`config.mk`:
```
export PLATFORM = asap7
export DESIGN_NAME = rr_arbiter16
export DESIGN_NICKNAME = d
export VERILOG_FILES = /design/src/rtl/arb_pkg.sv /design/src/rtl/pencode16.sv /design/src/rtl/rr_arbiter16.sv
export SDC_FILE = /design/constraint.sdc
export NUM_CORES = 1
export LEC_CHECK = 0
export BUFFER_PORTS_ARGS = -buffer_cell BUFx2_ASAP7_75t_R
export CAP_MARGIN = 10
export CORE_MARGIN = 1.2
export CORE_UTILIZATION = 64
export CORNER = BC
export CTS_CLUSTER_SIZE = 20
export DETAILED_ROUTE_END_ITERATION = 8
export PLACE_DENSITY = 0.88
export RECOVER_POWER = 100
export SYNTH_ARGS = -nofsm -noshare
export SYNTH_HDL_FRONTEND = slang
export SYNTH_HIERARCHICAL = 1
export SYNTH_MINIMUM_KEEP_SIZE = 0
export SYNTH_SLANG_ARGS = --single-unit
```
`constraint.sdc`:
```
# times in ps, capacitances in fF
create_clock -name clk -period 1206 [get_ports clk]
set_clock_uncertainty 10 [all_clocks]
set_input_delay 60.3 -clock clk [delete_from_list [all_inputs] [get_ports clk]]
set_output_delay 60.3 -clock clk [all_outputs]
set_load 2 [all_outputs]
```
`src/rtl/arb_pkg.sv`:
```
// -----------------------------------------------------------------------------
// arb_pkg : shared sizes and FSM encoding for the 16-way round-robin arbiter
// Revision: 1.0
// -----------------------------------------------------------------------------
`default_nettype none

package arb_pkg;

    localparam int N_REQ = 16;
    localparam int IDX_W = 4;

    typedef enum logic {
        IDLE = 1'b0,
        BUSY = 1'b1
    } arb_state_t;

endpackage : arb_pkg

`default_nettype wire

```
`src/rtl/pencode16.sv`:
```
// -----------------------------------------------------------------------------
// pencode16 : combinational 16->4 priority encoder, lowest set bit wins
// Revision: 1.0
// -----------------------------------------------------------------------------
`default_nettype none

module pencode16
    import arb_pkg::*;
(
    input  logic [N_REQ-1:0] in_vec,
    output logic [IDX_W-1:0] idx,
    output logic             any
);

    // Scan from the top down so the lowest set bit is the last to write idx.
    always_comb begin
        idx = '0;
        any = 1'b0;
        for (int i = N_REQ - 1; i >= 0; i--) begin
            if (in_vec[i]) begin
                idx = IDX_W'(i);
                any = 1'b1;
            end
        end
    end

endmodule : pencode16

`default_nettype wire

```
`src/rtl/rr_arbiter16.sv`:
```
// -----------------------------------------------------------------------------
// rr_arbiter16 : round-robin arbiter for 16 requesters with hold timeout
// Revision: 1.0
// -----------------------------------------------------------------------------
`default_nettype none

module rr_arbiter16
    import arb_pkg::*;
#(
    parameter int MAX_HOLD = 8
) (
    input  logic             clk,
    input  logic             rst,
    input  logic [N_REQ-1:0] req,
    input  logic             owner_release,
    output logic [N_REQ-1:0] grant,
    output logic [IDX_W-1:0] grant_idx,
    output logic             grant_valid,
    output logic             timeout
);

    localparam logic [7:0] HOLD_LAST = 8'(MAX_HOLD - 1);

    arb_state_t       state;
    logic [IDX_W-1:0] ptr;
    logic [7:0]       hold_cnt;

    logic [2*N_REQ-1:0] req_dbl;
    logic [N_REQ-1:0]   req_rot;
    logic [IDX_W-1:0]   enc_idx;
    logic               enc_any;
    logic [IDX_W-1:0]   winner;
    logic               owner_done;

    // Rotating right by ptr puts requester ptr at bit 0, so the lowest-set-bit
    // encoder searches ascending from ptr with wrap.
    assign req_dbl = {req, req};
    assign req_rot = req_dbl[ptr +: N_REQ];
    assign winner  = enc_idx + ptr;

    pencode16 u_pencode (
        .in_vec (req_rot),
        .idx    (enc_idx),
        .any    (enc_any)
    );

    assign owner_done = owner_release || !req[grant_idx];

    always_ff @(posedge clk or posedge rst) begin
        if (rst) begin
            state       <= IDLE;
            grant       <= '0;
            grant_idx   <= '0;
            grant_valid <= 1'b0;
            timeout     <= 1'b0;
            ptr         <= '0;
            hold_cnt    <= '0;
        end else begin
            timeout <= 1'b0;
            if (state == IDLE) begin
                if (enc_any) begin
                    state       <= BUSY;
                    grant       <= N_REQ'(1) << winner;
                    grant_idx   <= winner;
                    grant_valid <= 1'b1;
                    hold_cnt    <= '0;
                    ptr         <= winner + IDX_W'(1);
                end
            end else begin
                if (owner_done) begin
                    state       <= IDLE;
                    grant       <= '0;
                    grant_valid <= 1'b0;
                end else if (hold_cnt == HOLD_LAST) begin
                    // Forced revoke; a release or drop in this cycle wins above.
                    state       <= IDLE;
                    grant       <= '0;
                    grant_valid <= 1'b0;
                    timeout     <= 1'b1;
                end else begin
                    hold_cnt <= hold_cnt + 8'd1;
                end
            end
        end
    end

endmodule : rr_arbiter16

`default_nettype wire

```
`asap7_excerpts/config.mk`:
```
# Some lines of asap7/config.mk
# A value set with ?= is a default, which the design's own settings replace.
export DONT_USE_CELLS          = *x1p*_ASAP7* *xp*_ASAP7*
export DONT_USE_CELLS          += SDF* ICG*
export IO_PLACER_H             ?= M4
export IO_PLACER_V             ?= M5
export MIN_ROUTING_LAYER       ?= M2
export MIN_CLK_ROUTING_LAYER   ?= M4
export MAX_ROUTING_LAYER       ?= M7
```
`asap7_excerpts/tech.lef`:
```
# Some lines of asap7/lef/asap7_tech_1x_201209.lef
LAYER M1
  TYPE ROUTING ;
  DIRECTION VERTICAL ;
  PITCH 0.036 ;
  WIDTH 0.018 ;
END M1
LAYER M2
  TYPE ROUTING ;
  DIRECTION HORIZONTAL ;
  WIDTH 0.018 ;
  PITCH 0.045 0.036 ;
END M2
LAYER M3
  TYPE ROUTING ;
  DIRECTION VERTICAL ;
  PITCH 0.036 ;
  WIDTH 0.018 ;
END M3
LAYER M4
  TYPE ROUTING ;
  DIRECTION HORIZONTAL ;
  PITCH 0.048 ;
  WIDTH 0.024 ;
END M4
LAYER M5
  TYPE ROUTING ;
  DIRECTION VERTICAL ;
  PITCH 0.048 ;
  WIDTH 0.024 ;
END M5
LAYER M6
  TYPE ROUTING ;
  DIRECTION HORIZONTAL ;
  PITCH 0.064 ;
  WIDTH 0.032 ;
END M6
LAYER M7
  TYPE ROUTING ;
  DIRECTION VERTICAL ;
  PITCH 0.064 ;
  WIDTH 0.032 ;
  TYPE ROUTING ;
  DIRECTION VERTICAL ;
END M7
# Some lines of asap7/lef/asap7sc7p5t_28_R_1x_220121a.lef
SITE asap7sc7p5t
  CLASS CORE ;
  SIZE 0.054 BY 0.270 ;
END asap7sc7p5t
```
`asap7_excerpts/setRC.tcl`:
```
# Some lines of asap7/setRC.tcl
# kohm/um and fF/um, for estimates until the routed wires are extracted.
set_layer_rc -layer M2 -resistance 4.62311E-02 -capacitance 1.84542E-01
set_layer_rc -layer M3 -resistance 3.63251E-02 -capacitance 1.53955E-01
set_layer_rc -layer M4 -resistance 2.03083E-02 -capacitance 1.89434E-01
set_layer_rc -layer M5 -resistance 1.93005E-02 -capacitance 1.71593E-01
set_layer_rc -layer M6 -resistance 1.18619E-02 -capacitance 1.76146E-01
set_layer_rc -layer M7 -resistance 1.25311E-02 -capacitance 1.47030E-01
set_wire_rc -signal -resistance 3.23151E-02 -capacitance 1.73323E-01
set_wire_rc -clock -resistance 5.13971E-02 -capacitance 1.44549E-01
```
`asap7_excerpts/cells.lib`:
```
/* Excerpt of the cell library that the flow read, with its values unchanged. Cells: for some kinds
   of gate, the type with the most instances after synthesis (run 1). Some cells of the worst setup
   path after layout (run 1) are included. Delay tables are given for some arcs of that path, cut to
   the rows and columns near its slews and loads. Units and nominal conditions, the same in each
   file, are given once. Other cells, attributes and tables are omitted. */
/* asap7/lib/NLDM/asap7sc7p5t_INVBUF_RVT_FF_nldm_220122.lib.gz */
library (asap7sc7p5t_INVBUF_RVT_FF_nldm_211120) {
  delay_model : table_lookup;
  capacitive_load_unit (1,ff);
  leakage_power_unit : "1pW";
  time_unit : "1ps";
  voltage_unit : "1V";
  nom_temperature : 0;
  nom_voltage : 0.77;
  operating_conditions (PVT_0P77V_0C) {
    process : 1;
    temperature : 0;
    voltage : 0.77;
  }
  lu_table_template (delay_template_7x7_x1) {
    variable_1 : input_net_transition;
    variable_2 : total_output_net_capacitance;
  }
  cell (INVx1_ASAP7_75t_R) {
    area : 0.04374;
    leakage_power () {
      value : 32.6162;
    }
    pin (Y) {
      direction : output;
      function : "!A";
      max_capacitance : 46.08;
      timing () {
        related_pin : "A";
        timing_sense : negative_unate;
        timing_type : combinational;
        cell_fall (delay_template_7x7_x1) {
          index_1 ("5, 10, 20, 40, 80, 160");
          index_2 ("0.72, 1.44, 2.88, 5.76, 11.52, 23.04, 46.08");
          values ( \
            "4.69356, 6.37879, 9.72935, 16.3992, 29.7051, 56.2699, 109.458", \
            "5.91043, 7.93671, 11.3697, 17.9746, 31.2557, 57.8164, 110.967", \
            "7.4414, 10.1602, 14.3589, 21.2492, 34.4354, 61.0358, 114.182", \
            "9.35102, 13.0167, 18.6943, 27.2499, 40.9069, 67.4718, 120.526", \
            "11.6061, 16.525, 24.021, 35.6269, 53.035, 80.1167, 133.667", \
            "14.0438, 20.6049, 30.6629, 45.8437, 69.4384, 104.651, 159.314" \
          );
        }
      }
    }
    pin (A) {
      direction : input;
      capacitance : 0.683716;
    }
  }
}
/* asap7/lib/NLDM/asap7sc7p5t_OA_RVT_FF_nldm_211120.lib.gz */
library (asap7sc7p5t_OA_RVT_FF_nldm_211120) {
  lu_table_template (delay_template_7x7_x1) {
    variable_1 : input_net_transition;
    variable_2 : total_output_net_capacitance;
  }
  cell (OA21x2_ASAP7_75t_R) {
    area : 0.10206;
    leakage_power () {
      value : 118.393;
    }
    pin (Y) {
      direction : output;
      function : "(A1 * B) + (A2 * B)";
      max_capacitance : 92.16;
      timing () {
        related_pin : "A1";
        timing_sense : positive_unate;
        timing_type : combinational;
        cell_fall (delay_template_7x7_x1) {
          index_1 ("5, 10, 20");
          index_2 ("1.44, 2.88");
          values ( \
            "16.9888, 19.4744", \
            "18.0556, 20.5361", \
            "20.2547, 22.7275" \
          );
        }
      }
    }
    pin (A1) {
      direction : input;
      capacitance : 0.618357;
    }
    pin (A2) {
      direction : input;
      capacitance : 0.64849;
    }
    pin (B) {
      direction : input;
      capacitance : 0.636321;
    }
  }
}
/* asap7/lib/NLDM/asap7sc7p5t_SIMPLE_RVT_FF_nldm_211120.lib.gz */
library (asap7sc7p5t_SIMPLE_RVT_FF_nldm_250407) {
  lu_table_template (delay_template_7x7) {
    variable_1 : input_net_transition;
    variable_2 : total_output_net_capacitance;
  }
  cell (AND2x2_ASAP7_75t_R) {
    area : 0.08748;
    pin (Y) {
      direction : output;
      function : "(A * B)";
      max_capacitance : 92.16;
      timing () {
        related_pin : "B";
        timing_sense : positive_unate;
        timing_type : combinational;
        cell_rise (delay_template_7x7) {
          index_1 ("20, 40, 80");
          index_2 ("1.44, 2.88");
          values ( \
            "18.674, 21.1732", \
            "22.2, 24.7497", \
            "26.787, 29.3834" \
          );
        }
      }
    }
    pin (A) {
      direction : input;
      capacitance : 0.565527;
    }
    pin (B) {
      direction : input;
      capacitance : 0.577011;
    }
  }
  cell (FAx1_ASAP7_75t_R) {
    area : 0.20412;
    pin (CON) {
      direction : output;
      function : "(!A * !B) + (!A * !CI) + (!B * !CI)";
      max_capacitance : 46.08;
    }
    pin (SN) {
      direction : output;
      function : "(A * B * !CI) + (A * !B * CI) + (!A * B * CI) + (!A * !B * !CI)";
      max_capacitance : 46.08;
      timing () {
        related_pin : "CI";
        timing_sense : non_unate;
        timing_type : combinational;
        cell_fall (delay_template_7x7) {
          index_1 ("5, 10, 20, 40");
          index_2 ("5.76, 11.52");
          values ( \
            "89.0951, 160.297", \
            "90.6886, 161.961", \
            "93.8075, 165.103", \
            "100.149, 171.524" \
          );
        }
      }
    }
    pin (A) {
      direction : input;
      capacitance : 2.04328;
    }
    pin (B) {
      direction : input;
      capacitance : 2.24198;
    }
    pin (CI) {
      direction : input;
      capacitance : 1.65129;
    }
  }
  cell (NAND2x1_ASAP7_75t_R) {
    area : 0.08748;
    cell_leakage_power : 73.0228;
    leakage_power () {
      value : 73.0228;
    }
    pin (Y) {
      direction : output;
      function : "(!A) + (!B)";
      max_capacitance : 46.08;
      timing () {
        related_pin : "B";
        timing_sense : negative_unate;
        timing_type : combinational;
        cell_rise (delay_template_7x7) {
          index_1 ("5, 10, 20");
          index_2 ("0.72, 1.44, 2.88");
          values ( \
            "6.22961, 8.31209, 12.2772", \
            "7.80387, 9.91639, 13.8902", \
            "10.0462, 12.84, 17.2648" \
          );
        }
      }
    }
    pin (A) {
      direction : input;
      capacitance : 1.07898;
    }
    pin (B) {
      direction : input;
      capacitance : 1.08055;
    }
  }
  cell (OR3x1_ASAP7_75t_R) {
    area : 0.08748;
    pin (Y) {
      direction : output;
      function : "(A) + (B) + (C)";
      max_capacitance : 46.08;
      timing () {
        related_pin : "C";
        timing_sense : positive_unate;
        timing_type : combinational;
        cell_fall (delay_template_7x7) {
          index_1 ("10, 20, 40");
          index_2 ("0.72, 1.44");
          values ( \
            "20.6325, 23.1986", \
            "22.3352, 24.8895", \
            "24.8863, 27.5249" \
          );
        }
      }
    }
    pin (A) {
      direction : input;
      capacitance : 0.653695;
    }
    pin (B) {
      direction : input;
      capacitance : 0.613187;
    }
    pin (C) {
      direction : input;
      capacitance : 0.646268;
    }
  }
}
/* asap7/lib/NLDM/asap7sc7p5t_SEQ_RVT_FF_nldm_220123.lib */
library (asap7sc7p5t_SEQ_RVT_FF_nldm_220123) {
  cell (DFFASRHQNx1_ASAP7_75t_R) {
    area : 0.37908;
    leakage_power () {
      value : 190.671;
    }
    pin (QN) {
      direction : output;
      function : "IQN";
      max_capacitance : 46.08;
    }
    pin (CLK) {
      direction : input;
      capacitance : 0.503152;
    }
    pin (D) {
      direction : input;
      capacitance : 0.623429;
    }
    pin (RESETN) {
      direction : input;
      capacitance : 0.802909;
    }
    pin (SETN) {
      direction : input;
      capacitance : 1.16446;
    }
    ff (IQN,IQNN) {
      clear : "!SETN";
      clocked_on : "CLK";
      next_state : "!D";
      preset : "!RESETN";
    }
  }
}
```
# Yosys cells after proc, flatten, opt, wreduce, memory -nomap -nowiden
# Index checks and enable logic that the tools add are counted.
totals:
  reg_bits: 35
  input_bits: 19
  output_inout_bits: 22
  elab_cells: 77
op_classes:
  n_addsub: 3
  n_lt_le_gt_ge: 1
  n_eq_ne: 4
  shift: 2
  muxes: 53
  bitwise: 1
  reduce_logical: 6
op_table:
  columns: ["op", "n"]
  rows:
  - ["$mux 16", 4]
  - ["$mux 4", 16]
  - ["$mux 8", 4]
  - ["$shiftx 32x5->16", 1]
  - ["$mux 1", 28]
  - ["$shl 1x4->16 const A", 1]
  - ["$add 8x1->8 const B", 1]
  - ["$eq 8x3->1 const B", 1]
  - ["$lt 4x5->1 const B", 1]
  - ["$add 4x1->4 const B", 1]
  - ["$add 4x4->4", 1]
  - ["$bmux 1 s4", 1]
  - ["$ne 2x2->1 const B", 2]
  - ["$reduce_and 2->1", 2]
  - ["$ne 3x1->1 const B", 1]
  - ["$reduce_and 3->1", 1]
  - ["$reduce_bool 2->1", 1]
  - ["$logic_not 1->1", 1]
  - ["$logic_or 1x1->1", 1]
  - ["$not 1->1", 1]

# Depth between registers and ports, before layout
# Gate-level depths: netlist (run 1).
logic_depth:
  word_depth: 21
  depth_mapped: 22
  depth_no_buf: 20

# Hierarchy
# Netlist (run 1), hierarchy kept.
by_module_without_submodules:
  columns: ["module", "instances", "cells_per_inst", "area_per_inst_um2", "seq_area_each_um2"]
  rows:
  - ["rr_arbiter16", 1, 373, 44.265, 13.268]
  - ["pencode16", 1, 36, 3.076, 0.000]

# Least setup slack after synthesis (run 1)
# Ideal clock, no wire load.
synth_timing:
  path_type: "register to register"
  startpoint: "register ptr[0]"
  endpoint: "register ptr[2]"
  setup_time_ps: 14.8
  t_arrival_ps: 435.6
  t_required_ps: 1181.2
  setup_slack_ps: 745.6
  path_stages_with_launch: 22
  n_path_buf: 3
  period_less_slack_ps: 460.4
  path_cell_list: "DFFASRHQNx1 > BUFx2 > INVx1 > BUFx2 > OA211x2 > AO21x1 > OA21x2 > NAND2x1 > OA21x2 > INVx1 > OA211x2 > OA21x2 > OA211x2 > OAI22x1 > AND2x2 > FAx1 > INVx1 > FAx1 > BUFx2 > OAI21x1 > AND3x1 > AO21x1"
synth_via:
  word_cells_on_any_way: 36
  classes_between: "add/sub: 2; shift: 1; mux: 32; reduce/logical: 1"
synth_lines:
  columns: ["element", "line_no", "rtl"]
  rows:
  - ["start, declared", "rr_arbiter16.sv:25", "logic [IDX_W-1:0] ptr;"]
  - ["start signal, assigned", "rr_arbiter16.sv:67", "ptr <= winner + IDX_W'(1);"]
  - ["$shiftx 32x5->16", "rr_arbiter16.sv:38", "assign req_rot = req_dbl[ptr +: N_REQ];"]
  - ["net req_rot[13]", "rr_arbiter16.sv:29", "logic [N_REQ-1:0] req_rot;"]
  - ["$mux 4 (14 in a row)", "pencode16.sv:20", "if (in_vec[i]) begin"]
  - ["net enc_idx[0]", "rr_arbiter16.sv:30", "logic [IDX_W-1:0] enc_idx;"]
  - ["$add 4x4->4", "rr_arbiter16.sv:39", "assign winner = enc_idx + ptr;"]
  - ["$add 4x1->4", "rr_arbiter16.sv:67", null]
# The timed path passes the listed nets, and every way through them passes these cells.
# A chain may end at the register's enable or synchronous reset.

# Worst setup path in the final report (run 1)
layout_timing:
  startpoint: "register ptr[0]"
  endpoint: "register ptr[3]"
layout_via:
  word_cells_on_any_way: 36
  classes_between: "add/sub: 2; shift: 1; mux: 32; reduce/logical: 1"
layout_lines:
  columns: ["element", "line_no"]
  rows:
  - ["$shiftx 32x5->16", "rr_arbiter16.sv:38"]
  - ["net req_rot[11]", "rr_arbiter16.sv:29"]
  - ["$mux 4 (12 in a row)", "pencode16.sv:20"]
  - ["net enc_idx[0]", "rr_arbiter16.sv:30"]
  - ["$add 4x4->4", "rr_arbiter16.sv:39"]
  - ["$add 4x1->4", "rr_arbiter16.sv:67"]
# The timed path passes the listed nets, and every way through them passes these cells.

# Use of the excerpt's cells after synthesis (run 1)
synth_cell_usage:
  columns: ["cell", "n", "total_area_um2"]
  rows:
  - ["INVx1", 82, 3.587]
  - ["OA21x2", 49, 5.001]
  - ["NAND2x1", 45, 3.937]
  - ["DFFASRHQNx1", 35, 13.268]
  - ["OR3x1", 32, 2.799]
  - ["AND2x2", 8, 0.700]
  - ["FAx1", 2, 0.408]
  - ["other types (30)", 156, 17.642]
  - ["all cells", 409, 47.341]

# Slew, load and delay along the final worst setup path (run 1)
# With extracted wires. A load is pins plus wire; the timer also models wire resistance, so a delay can differ from the table's value at that load.
layout_path_start:
  path_type: "register to register"
  launch_clock_arrival_ps: 36.9
layout_path_arcs:
  columns: ["cell", "pins", "edge_in_out", "wire_delay_in_ps", "in_slew_ps", "fanout", "output_load_fF", "arc_delay_ps"]
  rows:
  - ["DFFASRHQNx1", "CLK->QN", "rise->rise", 0.0, 22.8, 19, 13.02, 80.7]
  - ["INVx1", "A->Y", "rise->fall", 0.4, 88.1, 18, 11.76, 54.0]
  - ["OA211x2", "C->Y", "fall->fall", 1.3, 76.3, 2, 1.60, 50.3]
  - ["OR3x1", "C->Y", "fall->fall", 0.1, 13.2, 1, 0.71, 21.1]
  - ["OA21x2", "B->Y", "fall->fall", 0.1, 10.0, 2, 1.92, 14.8]
  - ["NAND2x1", "B->Y", "fall->rise", 0.1, 11.3, 1, 0.68, 8.0]
  - ["OA21x2", "B->Y", "rise->rise", 0.1, 33.8, 3, 2.64, 22.9]
  - ["INVx1", "A->Y", "rise->fall", 0.3, 16.3, 2, 1.17, 8.4]
  - ["OA211x2", "C->Y", "fall->fall", 0.1, 10.0, 1, 0.66, 27.1]
  - ["OA21x2", "A1->Y", "fall->fall", 0.0, 9.2, 1, 0.59, 16.4]
  - ["OA211x2", "A2->Y", "fall->fall", 0.0, 5.9, 1, 1.43, 22.4]
  - ["OAI22x1", "A2->Y", "fall->rise", 0.1, 11.1, 3, 3.03, 15.3]
  - ["AND2x2", "B->Y", "rise->rise", 0.1, 28.5, 1, 1.77, 20.7]
  - ["FAx1", "CI->CON", "rise->fall", 0.1, 10.8, 1, 0.80, 13.0]
  - ["INVx1", "A->Y", "fall->rise", 0.1, 24.2, 1, 1.79, 13.5]
  - ["FAx1", "CI->SN", "rise->fall", 0.2, 17.0, 13, 11.23, 158.0]
  - ["OR3x1", "A->Y", "fall->fall", 0.7, 221.4, 2, 1.95, 54.0]
  - ["XNOR2x2", "A->Y", "fall->rise", 0.2, 18.5, 1, 0.74, 22.5]
  - ["OA21x2", "A2->Y", "rise->rise", 0.1, 7.1, 1, 0.67, 14.4]
layout_path_end:
  t_arrival_ps: 678.5
  t_required_ps: 1220.8
  setup_slack_ps: 542.4

==> out/metrics.csv, run 1 <==
stage;metric;value;unit
yosys;Seq/Total Area, Yosys;0.280;
global_routing;first-pass GRT wire length;1.49;mm
yosys;area leader, netlist;DFFASRHQNx1;
route;Post-DRT Antenna Nets;0;
floorplanning;Die X;11;um
sta;Slew headroom;0.279;
clocking;Root Buffer;BUFx2;
critical_path;crit-path leading delay family;compound AO/OA/AOI/OAI gates;
yosys;average size of a mapped cell;0.116;um2
critical_path;Crit-path slowest cell;FAx1;
clocking;Hold Buf Count CTS;0;
critical_path;startpoint types;flip-flop;
route;DR DRC count;0;
place;GP Congestion;0.570;
yosys;synth top area cells;DFFASRHQNx1, OA21x2, OA211x2;
floorplanning;row cnt;31;
layout;layout net count;492;
layout;antenna fix cells;0;
critical_path;Arr. time, crit path;678;ps
yosys;Syn Inst Count;409;
sta;fin crit period;664;ps
floorplanning;I/O pin cnt;41;
layout;Design Area, Final;52.6;um2
global_routing;Total GRT Usage;0.0907;
sta;unrepaired setup endpoints after global routing;no;
critical_path;WP buf/inv;3;
critical_path;worst path cell trace;INVx1 -> OA211x2 -> OR3x1 -> OA21x2 -> NAND2x1 -> OA21x2 -> INVx1 -> OA211x2 -> OA21x2 -> OA211x2 -> OAI22x1 -> AND2x2 -> FAx1 -> INVx1 -> FAx1 -> OR3x1 -> XNOR2x2 -> OA21x2;
sta;Max Slew Vio Count;0;
clocking;TritonCTS Buffers;5;
yosys;Synth top area share;0.280;
floorplanning;Die Area;121;um2
route;M3 WL post-DR;470;um
sta;Final period util;0.550;
critical_path;CP max FO;19;
sta;final worst slack;542;ps
clocking;Resized cells post-CTS;0;
run_status;status;finished clean;
sta;final hold viol count;0;
clocking;clock latency at the later pin of the worst-skew pair;38;ps
critical_path;kind of critical path;flip-flop to flip-flop;
critical_path;most frequent CP cell;OA21x2;
sta;FMAX;1510;MHz
hold_path;hold crit path type;flip-flop to flip-flop;
yosys;#FFs+latches synth;35;
place;dpl hpwl;713;um
critical_path;Worst Path Required;1221;ps
sta;Setup violations, final;0;
yosys;Synth Warn #;33;
clocking;H-tree Lvls;2;
floorplanning;die height;11;um
yosys;synthesized area;47.3;um2
place;IO Port Bufs;40;
clocking;maximum buffer depth of the clock tree;2;
clocking;setup bufs post-CTS;0;
route;Detailed Routing Iterations Pass 1;4;
sta;setup_tns;0;ps
critical_path;Max stage delay on crit path;158;ps
critical_path;element type at the critical path end;flip-flop;
floorplanning;core region area;71.4;um2
route;initial drt markers;144;
route;WL M2;310;um
clocking;CTS tree;done;
run;max-cap viol count;0;
place;pre-CTS setup slack;539;ps
global_routing;largest net degree at the start of global routing;51;
route;Routed WL;928;um
route;vias;3812;
clocking;CTS clk-pin slew, worst paths;23;ps
route;M4 WL;126;um
route;via/cell ratio;7.15;
global_routing;vias in the first global route;3313;
yosys;Yosys cell types;37;
layout;share of post-route cells with drive strength above 1;0.331;
route;wire per inst;1.74;um
floorplanning;Starting Density;0.663;
place;dpl cell area;51.4;um2
global_routing;Overflow after GRT;0;
layout;synthesis-to-layout area growth;11.2;%
sta;Slew @ Worst Pin;231;ps
clocking;Num Clock Sinks;35;
## cells by family (layout without fill, tap and decap cells)
group	count (synthesis)	after routing	share of synthesized area
other	1	35	0.000924
flip-flops	35	35	0.280
adder cells (fa/ha/maj)	2	2	0.00862
AND/OR/NAND/NOR	118	118	0.226
AO/OA/AOI/OAI	141	141	0.336
buffers and inverters	105	133	0.125
XOR/XNOR	7	7	0.0237
## registers in the layout (all words and copies together), names as in the netlist
name / flops
grant_idx: 4
timeout: 1
grant: 16
grant_valid: 1
state: 1
hold_cnt: 8
ptr: 4
## layer usage
metal	vias to the layer above	part of all wire	global-route usage
M1	1470	-	-
M2	2025	0.33	0.213
M3	282	0.51	0.186
M4	35	0.14	0.0256
M5	0	0.023	0.0157
M6	0	0	0
M7	-	0	0
## cells in the mapped netlist (all sizes together)
master      n
AND2        8
OR2         4
OR3        33
AND3        6
TIEHI       1
OR5         1
NOR2        8
XNOR2       4
OA21       49
INV        84
OR4         4
NOR3        1
AND5        1
OA211      34
AOI211      5
AO221       3
OA22        1
BUF        21
XOR2        3
AOI21       1
AOI22       1
FA          2
OAI21      13
NAND2      45
AO22        1
OAI22       9
AND4        6
OA31        1
NAND3       1
AO21       23
DFFASRHQN  35
## cells in the final DEF (no fill, tap or decap), types with 3 or more instances in the layout
cell         instances
AND2x2               8
AND3x1               6
AND4x1               5
AO21x1              23
AO221x1              3
AOI211x1             5
BUFx2               45
DFFASRHQNx1         35
INVx1               83
NAND2x1             45
NOR2x1               8
OA211x2             34
OA21x2              49
OAI21x1             13
OAI22x1              9
OR2x2                4
OR3x1               32
OR4x1                4
TIEHIx1             35
XNOR2x2              4
XOR2x2               3
## through the flow
step	hold slack, ps	cells	utilization
2_1_floorplan	26.9	443	-
3_3_place_gp	28.0	524	0.719
4_1_cts	28.4	531	0.730
5_1_grt	29.9	533	0.737
3_5_place_dp	28.2	524	0.719
6_report	28.1	533	0.737
## layout make-up
cell class	instances	area [um2]
Sequential cell	35	13.3
Inverter	84	3.72
Tie cell	35	1.53
Fill cell	387	18.8
Multi-Input combinational cell	268	28.1
Tap cell	62	1.81
Clock buffer	7	0.773
Timing Repair Buffer	42	3.44
## worst paths after layout
check                      startpoint           to  slack (ps)  cells past startpoint
max in group asynchronous         rst  hold_cnt[7]        1090                      2
setup / recovery               ptr[0]       ptr[3]         542                     18
hold / removal              grant[14]    grant[14]          28                      1
min in group asynchronous         rst  hold_cnt[6]          63                      2
hold reg to reg             grant[14]    grant[14]          28                      1
setup reg to reg               ptr[0]       ptr[3]         542                     18
Power of run 1 is not shown: default switching activity piles up to over one toggle a cycle in this logic, so the estimate is an artifact.
==> run 2: changes to the inputs <==
--- a/config.mk
+++ b/config.mk
@@ -8,11 +8,11 @@
 export BUFFER_PORTS_ARGS = -buffer_cell BUFx2_ASAP7_75t_R
 export CAP_MARGIN = 10
 export CORE_MARGIN = 1.2
-export CORE_UTILIZATION = 64
+export CORE_UTILIZATION = 60
 export CORNER = BC
 export CTS_CLUSTER_SIZE = 20
 export DETAILED_ROUTE_END_ITERATION = 8
-export PLACE_DENSITY = 0.88
+export PLACE_DENSITY = 0.83
 export RECOVER_POWER = 100
 export SYNTH_ARGS = -nofsm -noshare
 export SYNTH_HDL_FRONTEND = slang
==> constraint.sdc (replaced) <==
# times in ps, capacitances in fF
create_clock -name clk -period 612 [get_ports clk]
set_clock_uncertainty 10 [all_clocks]
set_input_delay 30.6 -clock clk [delete_from_list [all_inputs] [get_ports clk]]
set_output_delay 30.6 -clock clk [all_outputs]
set_load 2 [all_outputs]
==> run 2 against run 1 <==
Final cell count grew 0.75%. Setup slack lost 470 ps. Global-route usage is 0.051 points lower. Non-clock buffer count up 1. Critical endpoint unchanged.
==> out/metrics.csv, run 2 (synthesis gave the netlist of run 1 again) <==
stage;metric;value;unit;change
layout;number of fill cells;426;;+10%
sta;Max Slew Vio Count;0;;unchanged
sta;fin crit period;539;ps;-125 ps
critical_path;kind of critical path;flip-flop to flip-flop;;
hold_path;hold crit path type;flip-flop to flip-flop;;
layout;register area;13.3;um2;unchanged
layout;most frequent cells in the layout;INVx1, OA21x2, BUFx2;;
clocking;Resized cells post-CTS;0;;unchanged
critical_path;startpoint types;flip-flop;;
layout;largest reg by FF count;grant;;
global_routing;vias in the first global route;3298;;-0.45%
layout;largest registers;grant (16), hold_cnt (8);;
route;M3 WL post-DR;456;um;-3.0%
clocking;Root Buffer;BUFx2;;
critical_path;CP Launch Point;ptr[0];;
critical_path;Crit path depth;19;;+1
global_routing;largest net degree at the start of global routing;51;;unchanged
clocking;H-tree Lvls;2;;unchanged
layout;Largest register FFs;16;;unchanged
sta;FMAX;1860;MHz;+23%
global_routing;Overflow after GRT;0;;unchanged
route;vias;3714;;-2.6%
critical_path;crit-path leading delay family;compound AO/OA/AOI/OAI gates;;
sta;Slew headroom;0.362;;+0.0824
floorplanning;I/O pin cnt;41;;unchanged
critical_path;Worst Path Required;630;ps;-591 ps
clocking;CTS clk-pin slew, worst paths;27;ps;+4 ps
critical_path;Arr. time, crit path;557;ps;-122 ps
sta;Setup violations, final;0;;unchanged
route;wire per inst;1.73;um;-0.85%
global_routing;first-pass GRT wire length;1.50;mm;+0.40%
clocking;CTS tree;done;;
sta;Final period util;0.880;;+0.330
floorplanning;Die Area;127;um2;+5.2%
route;M4 WL;108;um;-14%
place;GP Congestion;0.563;;-1.2%
clocking;setup bufs post-CTS;0;;unchanged
route;Detailed Routing Iterations Pass 1;4;;unchanged
sta;unrepaired setup endpoints after global routing;no;;
critical_path;Crit-path slowest cell;DFFASRHQNx1;;
run;max-cap viol count;0;;unchanged
critical_path;Max stage delay on crit path;79;ps;-79 ps
critical_path;most frequent CP cell;OA21x2;;
run_status;status;finished clean;;
critical_path;worst path cell trace;INVx1 -> OA211x2 -> OR3x1 -> OA21x2 -> NAND2x1 -> OA21x2 -> INVx1 -> OA211x2 -> OA21x2 -> OA211x2 -> OAI22x1 -> AND2x2 -> FAx1 -> INVx1 -> FAx1 -> BUFx2 -> OR3x1 -> XNOR2x2 -> OA21x2;;
critical_path;FF-to-FF End;ptr[3];;
layout;layout net count;493;;+0.20%
clocking;Hold Buf Count CTS;0;;unchanged
place;dpl cell area;51.7;um2;+0.62%
critical_path;CP max FO;19;;unchanged
clocking;TritonCTS Buffers;5;;unchanged
floorplanning;Die X;11.3;um;+2.6%
route;DR DRC count;0;;unchanged
route;Post-DRT Antenna Nets;0;;unchanged
critical_path;r2r startpoint;ptr[0];;
floorplanning;Starting Density;0.623;;-0.0404
layout;commonest non-fill, non-tap cell in the layout;INVx1;;
critical_path;Worst R2R Path Depth;19;;+1
floorplanning;core region area;76.0;um2;+6.5%
layout;share of post-route cells with drive strength above 1;0.334;;+0.00283
clocking;Num Clock Sinks;35;;unchanged
layout;antenna fix cells;0;;unchanged
layout;synthesis-to-layout area growth;10.7;%;
place;dpl hpwl;733;um;+2.9%
route;via/cell ratio;6.92;;-3.3%
floorplanning;row cnt;32;;+3.2%
critical_path;element type at the critical path end;flip-flop;;
layout;Design Area, Final;52.4;um2;-0.42%
route;WL M2;339;um;+9.4%
critical_path;WP buf/inv;4;;+1
critical_path;R2R Setup Slk;73;ps;-469 ps
sta;setup_tns;0;ps;unchanged
clocking;maximum buffer depth of the clock tree;2;;unchanged
route;initial drt markers;101;;-30%
sta;Slew @ Worst Pin;204;ps;-26.4 ps
sta;final hold viol count;0;;unchanged
route;Routed WL;927;um;-0.11%
global_routing;Total GRT Usage;0.0902;;-0.000509
floorplanning;die height;11.3;um;+2.6%
critical_path;Worst setup endpoint;ptr[3];;
layout;multi-input logic area;28.1;um2;unchanged
place;IO Port Bufs;40;;unchanged
clocking;clock latency at the later pin of the worst-skew pair;40;ps;+3 ps
[run 2: cell count changes in the layout (fill, tap and decap cells not counted), sizes merged]
cell  previous run  this run
INV             84        86
[run 2: how the worst min path moves through the flow]
stage / from / to / cells after the start / slack, ps
finish: grant[7] / grant[7] / 1 / 29
global route: grant[6] / grant[6] / 1 / 30
CTS: grant[7] / grant[7] / 1 / 29
detailed placement: grant[7] / grant[7] / 1 / 28
global placement: grant[12] / grant[12] / 1 / 28
floorplan: grant[12] / grant[12] / 1 / 27
[run 2: through the flow]
step / setup slack [ps] / hold WS, ps / util / instances
floorplan: 152 / 26.9 / - / 443
global placement: 91.5 / 28.1 / 0.680 / 529
detailed placement: 82.9 / 28.5 / 0.680 / 529
CTS: 79.4 / 28.9 / 0.690 / 537
global route: 54.2 / 29.9 / 0.689 / 537
finish: 73.2 / 28.7 / 0.689 / 537
[run 2: area by class of cell]
| type | count | area share |
|---|---|---|
| sequential | 35 | 0.253 |
| timing repair buffer | 43 | 0.0603 |
| clock inverter | 2 | 0.00334 |
| tie | 35 | 0.0292 |
| clock buffer | 6 | 0.0114 |
| multi-input combinational | 268 | 0.536 |
| tap | 64 | 0.0356 |
| inverter | 84 | 0.0709 |
[run 2: per-layer routing]
metal	global-route usage	part of all wire	vias to the layer above
M7	0	0	-
M6	0	0	0
M5	0.0163	0.024	0
M4	0.0283	0.12	31
M3	0.179	0.49	235
M2	0.214	0.37	1975
M1	-	-	1473
Power of run 2 is left out for the same reason.
